`src/rtl/uart_boot_loader.sv`:
```
// UART boot loader: announces 0x99, loads a length-prefixed big-endian image into imem, acks 0xAA.
// Define LOADER_CSUM_EN to require a trailing XOR checksum byte after the body.
module uart_boot_loader #(
  parameter int ADDR_W = 14
) (
  input  logic              clk,
  input  logic              rstn,
  input  logic [7:0]        rdata,
  input  logic              rdata_ready,
  input  logic              ferr,
  output logic [7:0]        sdata,
  output logic              tx_start,
  input  logic              tx_busy,
  output logic              imem_we,
  output logic [ADDR_W-1:0] imem_addr,
  output logic [31:0]       imem_wdata,
  output logic              boot_done,
  output logic              err
);

  typedef enum logic [2:0] {
    S_ANN,
    S_HDR,
    S_BODY,
`ifdef LOADER_CSUM_EN
    S_CSUM,
`endif
    S_ACK,
    S_DONE,
    S_ERR
  } state_t;

`ifdef LOADER_CSUM_EN
  localparam state_t S_POST = S_CSUM;
`else
  localparam state_t S_POST = S_ACK;
`endif

  localparam logic [32:0] MAX_WORDS = 33'd1 << ADDR_W;

  state_t          state;
  logic [1:0]      byte_cnt;
  logic [23:0]     shift;
  logic [ADDR_W:0] word_cnt;
  logic [ADDR_W:0] word_idx;
  logic            tx_guard;
  logic            ee_sent;
  logic [31:0]     full;
  logic            can_tx;
`ifdef LOADER_CSUM_EN
  logic [7:0]      csum;
`endif

  assign full = {shift, rdata};
  // tx_busy lags tx_start by a cycle, so block starts while a pulse or its shadow is in flight
  assign can_tx = !tx_busy && !tx_start && !tx_guard;

  always_ff @(posedge clk) begin
    if (!rstn) begin
      state      <= S_ANN;
      byte_cnt   <= 2'd0;
      shift      <= 24'd0;
      word_cnt   <= '0;
      word_idx   <= '0;
      tx_guard   <= 1'b0;
      ee_sent    <= 1'b0;
      sdata      <= 8'd0;
      tx_start   <= 1'b0;
      imem_we    <= 1'b0;
      imem_addr  <= '0;
      imem_wdata <= 32'd0;
      boot_done  <= 1'b0;
      err        <= 1'b0;
`ifdef LOADER_CSUM_EN
      csum       <= 8'd0;
`endif
    end else begin
      tx_start <= 1'b0;
      imem_we  <= 1'b0;
      tx_guard <= tx_start;
      case (state)
        S_ANN: begin
          if (can_tx) begin
            tx_start <= 1'b1;
            sdata    <= 8'h99;
            state    <= S_HDR;
          end
        end
        S_HDR: begin
          if (rdata_ready) begin
            if (ferr) begin
              state <= S_ERR;
              err   <= 1'b1;
            end else begin
              shift    <= full[23:0];
              byte_cnt <= byte_cnt + 2'd1;
              if (byte_cnt == 2'd3) begin
                if (full == 32'd0) begin
                  state <= S_POST;
                end else if ({1'b0, full} > MAX_WORDS) begin
                  state <= S_ERR;
                  err   <= 1'b1;
                end else begin
                  word_cnt <= full[ADDR_W:0];
                  state    <= S_BODY;
                end
              end
            end
          end
        end
        S_BODY: begin
          if (rdata_ready) begin
            if (ferr) begin
              state <= S_ERR;
              err   <= 1'b1;
            end else begin
              shift    <= full[23:0];
              byte_cnt <= byte_cnt + 2'd1;
`ifdef LOADER_CSUM_EN
              csum     <= csum ^ rdata;
`endif
              if (byte_cnt == 2'd3) begin
                imem_we    <= 1'b1;
                imem_addr  <= word_idx[ADDR_W-1:0];
                imem_wdata <= full;
                word_idx   <= word_idx + 1'b1;
                if (word_idx + 1'b1 == word_cnt)
                  state <= S_POST;
              end
            end
          end
        end
`ifdef LOADER_CSUM_EN
        S_CSUM: begin
          if (rdata_ready) begin
            if (ferr || rdata != csum) begin
              state <= S_ERR;
              err   <= 1'b1;
            end else begin
              state <= S_ACK;
            end
          end
        end
`endif
        S_ACK: begin
          if (can_tx) begin
            tx_start <= 1'b1;
            sdata    <= 8'hAA;
            state    <= S_DONE;
          end
        end
        S_DONE: begin
          boot_done <= 1'b1;
        end
        S_ERR: begin
          err <= 1'b1;
          if (!ee_sent && can_tx) begin
            tx_start <= 1'b1;
            sdata    <= 8'hEE;
            ee_sent  <= 1'b1;
          end
        end
        default: begin
          state <= S_ERR;
          err   <= 1'b1;
        end
      endcase
    end
  end

endmodule

```
`config.mk`:
```
export PLATFORM = asap7
export DESIGN_NAME = uart_boot_loader
export DESIGN_NICKNAME = d
export VERILOG_FILES = /design/src/rtl/uart_boot_loader.sv
export SDC_FILE = /design/constraint.sdc
export NUM_CORES = 1
export LEC_CHECK = 0
export BUFFER_PORTS_ARGS = -buffer_cell BUFx2_ASAP7_75t_R
export CAP_MARGIN = 25
export CORE_ASPECT_RATIO = 0.8
export CORE_MARGIN = 2
export CORE_UTILIZATION = 50
export CORNER = BC
export CTS_BUF_LIST = BUFx4_ASAP7_75t_R BUFx8_ASAP7_75t_R BUFx16f_ASAP7_75t_R
export CTS_CLUSTER_DIAMETER = 40
export DETAILED_ROUTE_END_ITERATION = 10
export PLACE_DENSITY = 0.72
export RECOVER_POWER = 50
export SLEW_MARGIN = 20
export SYNTH_ARGS = -nofsm -noshare
export SYNTH_HDL_FRONTEND = slang
export SYNTH_SLANG_ARGS = --single-unit
```
`constraint.sdc`:
```
# times in ps, capacitances in fF
create_clock -name clk -period 259 [get_ports clk]
set_input_delay 25.9 -clock clk [delete_from_list [all_inputs] [get_ports clk]]
set_output_delay 25.9 -clock clk [all_outputs]
set_load 5 [all_outputs]
```
==> impl_metrics.json, run 1 <==
{
  "critPathMostFrequentCell": "OR3x1",
  "status": "completed",
  "synthArstFlopShare": 0,
  "drt-total-wl_um": 1570,
  "coreArea_um2": 149,
  "clock_latency_ps": 79,
  "wl_m4_um": 186,
  "worstSetupEndpointType": "flop",
  "internal-power_mw": 1.76,
  "grt_max_degree": 51,
  "synth_cells": 590,
  "cts_root_buf": "BUFx4",
  "slew_headroom": 0.619,
  "setup_violations": 0,
  "crit_fanout": 37,
  "nFillCells": 734,
  "final_cell_mix": "115 x DFFHQNx1, 96 x BUFx2, 94 x OA211x2, 93 x INVx1, 86 x NAND2x1",
  "start_kind": "flop",
  "synth-main-ff-cell": "DFFHQNx1",
  "stdcell_count": 768,
  "ioPinCount": 71,
  "antenna_left": 0,
  "path_delay_family": "simple AND/OR/NAND/NOR gates",
  "switching_share": 0.268,
  "crit_type": "reg -> reg",
  "p_total_mw": 2.41,
  "wl_m3_um": 662,
  "cts.repair.resized": 0,
  "syn-num-nets": 603,
  "post-route-min-period_ps": 249,
  "cts_sinks": 115,
  "cap_violations": 0,
  "leakagePower_nw": 64.7,
  "fp.dieH_um": 15.1,
  "timing.rr.end": "word_idx[6]",
  "power_density_nw_per_um2": 26400,
  "grt_pass1_wl_um": 2470,
  "syn_area_um2": 76.7,
  "r2r_setup_slack_ps": 10,
  "worst_pin_slew_ps": 122,
  "critical_path_buf_inv_count": 1,
  "vdd_drop_max_mv": 10.6,
  "fmax_mhz": 4020,
  "cts-htree-levels": 4,
  "drt_iter0_drc": 173,
  "grt_use_total": 0.0709,
  "finalCritPeriodShare": 0.960,
  "clock_skew_ps": 6.62,
  "initial_core_util": 0.516,
  "crit_slowest_cell": "BUFx2",
  "hold_viol": 0,
  "critPathLaunch": "byte_cnt[0]",
  "clkPwrFrac": 0.435,
  "hold_end": "word_cnt[3]",
  "min-delay-start": "rdata[3]",
  "die_w_um": 17.9,
  "dp_worst_setup_slack_ps": 10.7,
  "grt_overflow_total": 0,
  "final_common_cell": "DFFHQNx1",
  "vias_per_cell": 7.01,
  "r2r_cells": 6,
  "clock_path_buffers": 2,
  "dp.final_hpwl_um": 1090,
  "placed_cells": 715,
  "whs_path_depth": 4,
  "ys_seq_area_frac": 0.437,
  "cts_tree": "built",
  "tns_ps": 0,
  "power.switching_uw": 646,
  "hold_class": "in -> reg",
  "seq_power_share": 0.349,
  "worst_ep_arrival_time_ps": 316,
  "wire_per_inst_um": 2.05,
  "combPwrFrac": 0.216,
  "cp.required_ps": 326,
  "ys_ff_latch": 115,
  "io_buffers": 70,
  "ys.warnings.count": 1,
  "synth_cell_types": 28,
  "grt_pass1_vias": 4868,
  "setup_ws_ps": 10.4,
  "syn_to_final_growth_pct": 18.8,
  "die_area_um2": 269,
  "fin_util": 0.613,
  "rows": 40,
  "rsz0062_at_grt": "no",
  "post-cts-setup-buffer-count": 0,
  "drc": 0,
  "final_cell_area_um2": 91.2,
  "final_layout_size_suffix_gt1_frac": 0.442,
  "num_antenna_cells": 0,
  "nNetsFinal": 691,
  "clk_pin_slew_worst_paths_ps": 10,
  "dpl_cell_area_um2": 82.8,
  "hold_slack_ps": 2.05,
  "max_stage_delay_ps": 51,
  "place.gp.congestion": 0.552,
  "postSynthAreaPerCell_um2": 0.130,
  "m2_length_um": 678,
  "num_vias": 5384,
  "rr_startpoint": "byte_cnt[0]",
  "drt_pre_antenna_iters": 4,
  "cts_buffers": 17,
  "path_cells": "OR4x1 -> OR3x1 -> BUFx2 -> OR3x1 -> XNOR2x2 -> AND2x2",
  "drv_slew": 0
}
repair_timing:
item                                    4_1_cts  5_1_grt
hold endpoints to repair                     28        5
hold buffers                                 21        3
endpoints found under the setup margin        0        0
how the worst max path moves through the flow:
stage,to,slack (ps),cells past startpoint
3_3_place_gp,state[0],15,7
5_1_grt,word_idx[6],3,6
2_1_floorplan,state[0],17,8
6_report,word_idx[6],10,6
3_5_place_dp,state[0],11,7
4_1_cts,state[0],14,7
power by group through the flow:
stage          combinational, mW  sequential, mW  clock [mW]
2_1_floorplan              0.453           0.840           0
3_3_place_gp               0.499           0.858           0
3_5_place_dp               0.505           0.857           0
4_1_cts                    0.517           0.839        1.05
5_1_grt                    0.543           0.842        1.08
6_report                   0.520           0.839        1.05
flip-flops by register name, summed over array words and instances, names as in the netlist:
| name | count |
|---|---|
| imem_wdata | 32 |
| shift | 24 |
| word_cnt | 15 |
| word_idx | 15 |
| imem_addr | 14 |
| sdata | 4 |
| state | 3 |
| byte_cnt | 2 |
| boot_done | 1 |
| ee_sent | 1 |
| err | 1 |
| imem_we | 1 |
| tx_guard | 1 |
| tx_start | 1 |
routing by layer:
metal,share of wire,global-route usage
M5,0.027,0.0228
M3,0.42,0.120
M2,0.43,0.176
M6,0,0
M4,0.12,0.0309
M7,0,0
kinds of logic after synthesis:
| kind of cell | after synthesis | synth area share |
|---|---|---|
| XOR/XNOR | 28 | 0.0591 |
| AO/OA/AOI/OAI | 128 | 0.190 |
| flip-flops | 115 | 0.437 |
| buffers and inverters | 137 | 0.0969 |
| AND/OR/NAND/NOR | 182 | 0.218 |
cell usage after synthesis, drive strengths merged (4+ instances only):
master / count / area [um2]
NAND2: 86 / 7.52
AND4: 6 / 0.612
OR2: 13 / 1.14
OR3: 19 / 1.66
OA21: 12 / 1.22
AO21: 10 / 0.875
XNOR2: 24 / 3.89
INV: 93 / 4.07
NOR2: 9 / 0.787
OAI21: 7 / 0.816
DFFHQN: 115 / 33.5
OR4: 8 / 0.846
AND2: 15 / 1.31
OA211: 94 / 11.0
XOR2: 4 / 0.642
AND3: 15 / 1.31
BUF: 44 / 3.37
tightest hold or removal path: cells and delay by family:
kind / cells / cell delay [ps]
AOI/OAI and AO/OA: 1 / 22
buffers and inverters: 3 / 42
layout make-up:
class | instances | area [um2] | area share
clock inverter | 4 | 0.262 | 0.00288
tap | 80 | 2.33 | 0.0256
clock buffer | 25 | 6.49 | 0.0712
multi-input combinational | 338 | 35.8 | 0.392
sequential | 115 | 33.5 | 0.368
timing repair buffer | 113 | 8.72 | 0.0956
inverter | 93 | 4.07 | 0.0446
Power figures use the tool's default switching activity.
==> inputs of run 2 (changes only) <==
- CTS_BUF_LIST: BUFx4_ASAP7_75t_R BUFx8_ASAP7_75t_R BUFx16f_ASAP7_75t_R -> BUFx4_ASAP7_75t_R BUFx8_ASAP7_75t_R
- clock period: 259 -> 310 ps (I/O delays scaled with it)
==> run 2 against run 1 <==
Hold slack better by 7.6 ps. Sequential share of layout area is 2.0 points higher. Setup slack better by 31 ps. Largest power group is now registers.
==> impl_metrics.json, run 2 (synthesis gave the netlist of run 1 again) <==
{
  "drc": 0,
  "worst_pin_slew_ps": 130,
  "leakagePower_nw": 59.2,
  "finalCritPeriodShare": 0.867,
  "hold_class": "in -> reg",
  "hold_slack_ps": 9.61,
  "path_delay_family": "simple AND/OR/NAND/NOR gates",
  "cp.required_ps": 358,
  "rr_startpoint": "state[1]",
  "grt_pass1_vias": 4812,
  "whs_path_depth": 3,
  "io_buffers": 70,
  "wire_per_inst_um": 1.99,
  "nFillCells": 781,
  "grt_pass1_wl_um": 2380,
  "die_w_um": 17.9,
  "vdd_drop_max_mv": 6.78,
  "rows": 40,
  "grt_use_total": 0.0678,
  "power_density_nw_per_um2": 19100,
  "r2r_setup_slack_ps": 41,
  "ioPinCount": 71,
  "clock_latency_ps": 59,
  "clock_path_buffers": 2,
  "num_vias": 5206,
  "hold_end": "word_cnt[1]",
  "final_cell_mix": "115 x DFFHQNx1, 94 x OA211x2, 93 x INVx1, 86 x NAND2x1, 80 x BUFx2",
  "setup_violations": 0,
  "die_area_um2": 269,
  "drv_slew": 0,
  "num_antenna_cells": 0,
  "dp_worst_setup_slack_ps": 38.7,
  "setup_ws_ps": 41.3,
  "grt_overflow_total": 0,
  "coreArea_um2": 149,
  "nNetsFinal": 665,
  "cts-htree-levels": 4,
  "reg_top3": "imem_wdata: 32 flops, shift: 24 flops",
  "final_layout_size_suffix_gt1_frac": 0.421,
  "placed_cells": 705,
  "largest_register_ffs": 32,
  "rsz0062_at_grt": "no",
  "vias_per_cell": 6.99,
  "timing.rr.end": "shift[21]",
  "drt_pre_antenna_iters": 6,
  "clock_skew_ps": 5.28,
  "place.gp.congestion": 0.557,
  "crit_type": "reg -> reg",
  "ctsHoldBuffers": 8,
  "cts_root_buf": "BUFx4",
  "slew_headroom": 0.593,
  "cap_violations": 0,
  "regMostFlops": "imem_wdata",
  "post-route-min-period_ps": 269,
  "final_common_cell": "DFFHQNx1",
  "initial_core_util": 0.516,
  "status": "completed",
  "cts_tree": "built",
  "crit_slowest_cell": "DFFHQNx1",
  "tns_ps": 0,
  "cts.repair.resized": 0,
  "r2r_cells": 8,
  "antenna_left": 0,
  "critical_path_buf_inv_count": 3,
  "hold_viol": 0,
  "cts_sinks": 115,
  "dp.final_hpwl_um": 1080,
  "start_kind": "flop",
  "final_cell_area_um2": 86.5,
  "path_cells": "INVx1 -> OR3x1 -> INVx1 -> NOR2x1 -> OR3x1 -> BUFx3 -> NAND2x1 -> OA211x2",
  "min-delay-start": "rdata[1]",
  "grt_max_degree": 51,
  "fmax_mhz": 3720,
  "crit_fanout": 50,
  "syn_to_final_growth_pct": 12.7,
  "drt_iter0_drc": 203,
  "worstSetupEndpointType": "flop",
  "drt-total-wl_um": 1480,
  "fp.dieH_um": 15.1,
  "max_stage_delay_ps": 58,
  "worst_ep_arrival_time_ps": 317,
  "stdcell_count": 745,
  "cts_buffers": 17,
  "post-cts-setup-buffer-count": 0,
  "dpl_cell_area_um2": 81.7,
  "clk_pin_slew_worst_paths_ps": 11
}
## run 2: changes by cell type in the layout (fill, tap and decap cells not counted), sizes merged
cell  previous run  this run
BUF            138       109
INV             97       103
## run 2: final cells by class
type	count	area [um2]	share of cell area
clock buffers	22	3.56	0.0411
clock inverters	10	0.700	0.00809
inverters	93	4.07	0.0470
multi-input cells	338	35.8	0.414
flip-flops and latches	115	33.5	0.388
well taps	80	2.33	0.0270
repair buffers	87	6.50	0.0752
## run 2: worst min-delay path, stage by stage
cell and delay (ps):
BUFx2 11, BUFx2 15, OA211x2 22
## run 2: routing by layer
layer / up-vias / share of wire / GRT usage / wire, um
M3: 271 / 0.44 / 0.117 / 646
M4: 54 / 0.10 / 0.0313 / 150
M7: - / 0 / 0 / 0
M5: 0 / 0.026 / 0.0219 / 39
M2: 2809 / 0.44 / 0.164 / 645
M6: 0 / 0 / 0 / 0
M1: 2072 / - / - / -
## run 2: per-stage QoR
step            util  total power [mW]
2_1_floorplan      -              1.08
3_3_place_gp   0.549              1.12
3_5_place_dp   0.549              1.13
4_1_cts        0.582              1.66
5_1_grt        0.581              1.70
6_report       0.581              1.65
## run 2: worst max path at each step
stage | cells past startpoint | startpoint | endpoint | slack [ps]
3_5_place_dp | 8 | state[1] | byte_cnt[0] | 39
6_report | 8 | state[1] | shift[21] | 41
4_1_cts | 8 | state[1] | byte_cnt[0] | 45
2_1_floorplan | 8 | word_idx[1] | state[0] | 68
5_1_grt | 8 | state[1] | byte_cnt[0] | 38
3_3_place_gp | 8 | state[1] | byte_cnt[0] | 46
## run 2: power breakdown
| group | leakage [nW] | internal (mW) | total [mW] | switching (mW) |
|---|---|---|---|---|
| registers | 18.9 | 0.648 | 0.707 | 0.0590 |
| logic | 36.8 | 0.202 | 0.409 | 0.207 |
| clock network | 3.50 | 0.307 | 0.538 | 0.231 |
==> inputs of run 3 (changes only) <==
- CORE_UTILIZATION: 50 -> 40
- PLACE_DENSITY: 0.72 -> default
- clock period: 310 -> 220 ps (I/O delays scaled with it)
==> run 3 against run 2 <==
The flow now finishes with violations (negative setup slack). Total power increased by 46%. Fmax increased by 14%. Sequential share of layout area decreased by 2.8 points. Cell count increased by 9.9%. Flip-flop and latch count unchanged. Core utilization decreased by 8.3 points. Critical endpoint is now state[0].
==> impl_metrics.json, run 3 (synthesis gave the netlist of run 1 again) <==
{
  "drt_pre_antenna_iters": 5,
  "vias_per_cell": 6.66,
  "clock_path_buffers": 2,
  "cap_violations": 0,
  "place.gp.congestion": 0.548,
  "critPathLaunch": "word_idx[3]",
  "clock_latency_ps": 57,
  "rsz0062_at_grt": "yes",
  "io_buffers": 70,
  "cp.required_ps": 274,
  "worst_pin_slew_ps": 58.6,
  "drt-total-wl_um": 1590,
  "worst_ep_arrival_time_ps": 289,
  "grt_max_degree": 48,
  "hold_viol": 0,
  "die_w_um": 19.5,
  "crit_fanout": 7,
  "coreArea_um2": 187,
  "fp.dieH_um": 16.4,
  "stdcell_count": 819,
  "clock_skew_ps": 3.19,
  "setup_ws_ps": -15.2,
  "vdd_drop_max_mv": 8.27,
  "drt_iter0_drc": 135,
  "rows": 45,
  "violations": "negative setup slack",
  "crit_type": "reg -> reg",
  "drc": 0,
  "largest_register_ffs": 32,
  "grt_overflow_total": 0,
  "r2r_cells": 7,
  "crit_path_end": "state[0]",
  "final_cell_mix": "115 x DFFHQNx1, 94 x OA211x2, 92 x INVx1, 86 x NAND2x1, 80 x BUFx2",
  "wire_per_inst_um": 1.94,
  "grt_pass1_vias": 5018,
  "grt_use_total": 0.0617,
  "status": "finished with violations",
  "clk_pin_slew_worst_paths_ps": 12,
  "initial_core_util": 0.410,
  "cts_buffers": 17,
  "cts_sinks": 115,
  "reg_top3": "imem_wdata: 32 flops, shift: 24 flops",
  "num_antenna_cells": 0,
  "final_layout_size_suffix_gt1_frac": 0.477,
  "dp.final_hpwl_um": 1200,
  "antenna_left": 0,
  "die_area_um2": 319,
  "start_kind": "flop",
  "finalCritPeriodShare": 1.07,
  "hold_class": "in -> reg",
  "final_common_cell": "DFFHQNx1",
  "drv_slew": 0,
  "placed_cells": 776,
  "num_vias": 5454,
  "slew_headroom": 0.817,
  "setup_violations": 2,
  "power_density_nw_per_um2": 26000,
  "grt_pass1_wl_um": 2550,
  "post-route-min-period_ps": 235,
  "whs_path_depth": 3,
  "syn_to_final_growth_pct": 21.4,
  "rr_startpoint": "word_idx[3]",
  "cts_tree": "built",
  "cts-htree-levels": 4,
  "nNetsFinal": 729,
  "fin_util": 0.498,
  "timing.rr.end": "state[0]",
  "ioPinCount": 71,
  "cts_root_buf": "BUFx4",
  "fmax_mhz": 4250,
  "leakagePower_nw": 68.9,
  "r2r_setup_slack_ps": -15,
  "regMostFlops": "imem_wdata",
  "tns_ps": -27.9,
  "worstSetupEndpointType": "flop"
}
==> run 3: layout make-up <==
type / count / area [um2]
fill: 969 / 93.9
tap: 90 / 2.62
timing repair buffer: 151 / 12.7
clock buffer: 19 / 3.18
multi-input combinational: 338 / 36.0
inverter: 93 / 4.08
sequential: 115 / 33.5
clock inverter: 13 / 1.04
==> run 3: critical path: stages, from the launching register on <==
cell and delay, ps:
DFFHQNx1 42, OR4x2 40, OR4x2 40, OR3x1 27
XNOR2x1 17, AND5x2 19, OR3x1 19, OA211x2 25
==> run 3: metrics by stage <==
step | hold WS [ps] | cell area, um2 | power [mW] | setup slack (ps)
2_1_floorplan | 33.1 | 76.9 | 1.53 | -22.4
3_3_place_gp | 46.7 | 87.8 | 1.68 | -19.1
3_5_place_dp | 46.7 | 87.8 | 1.68 | -23.8
4_1_cts | 0.277 | 92.9 | 2.42 | -15.1
5_1_grt | 0.283 | 93.1 | 2.49 | -20.7
6_report | 2.42 | 93.1 | 2.42 | -15.2
==> run 3: how the worst min path moves through the flow <==
stage	from	endpoint	slack, ps
final	rdata[5]	shift[5]	2
after floorplan	rdata[0]	shift[0]	33
after CTS	rdata[4]	shift[4]	0.3
after detailed placement	err	err	47
after global routing	rdata[5]	shift[5]	0.3
after global placement	err	err	47
==> run 3: power by group <==
part | switching (mW) | total [mW] | internal, mW | leakage [nW]
clock | 0.351 | 0.753 | 0.402 | 3.47
sequential | 0.0447 | 0.958 | 0.913 | 18.9
combinational | 0.357 | 0.707 | 0.350 | 46.5
==> run 3: layer usage <==
layer,wire [um],up-vias,track usage
M1,-,2201,-
M2,744,2924,0.157
M3,645,283,0.102
M4,163,46,0.0296
M5,37,0,0.0147
M6,0,0,0
M7,0,-,0
==> run 3: what timing repair did <==
item,4_1_cts,5_1_grt
setup buffers,2,0
hold buffers,7,2
pin swaps,7,4
gates resized for setup,1,3
endpoints found under the hold margin,14,3
endpoints found under the setup margin,3,12
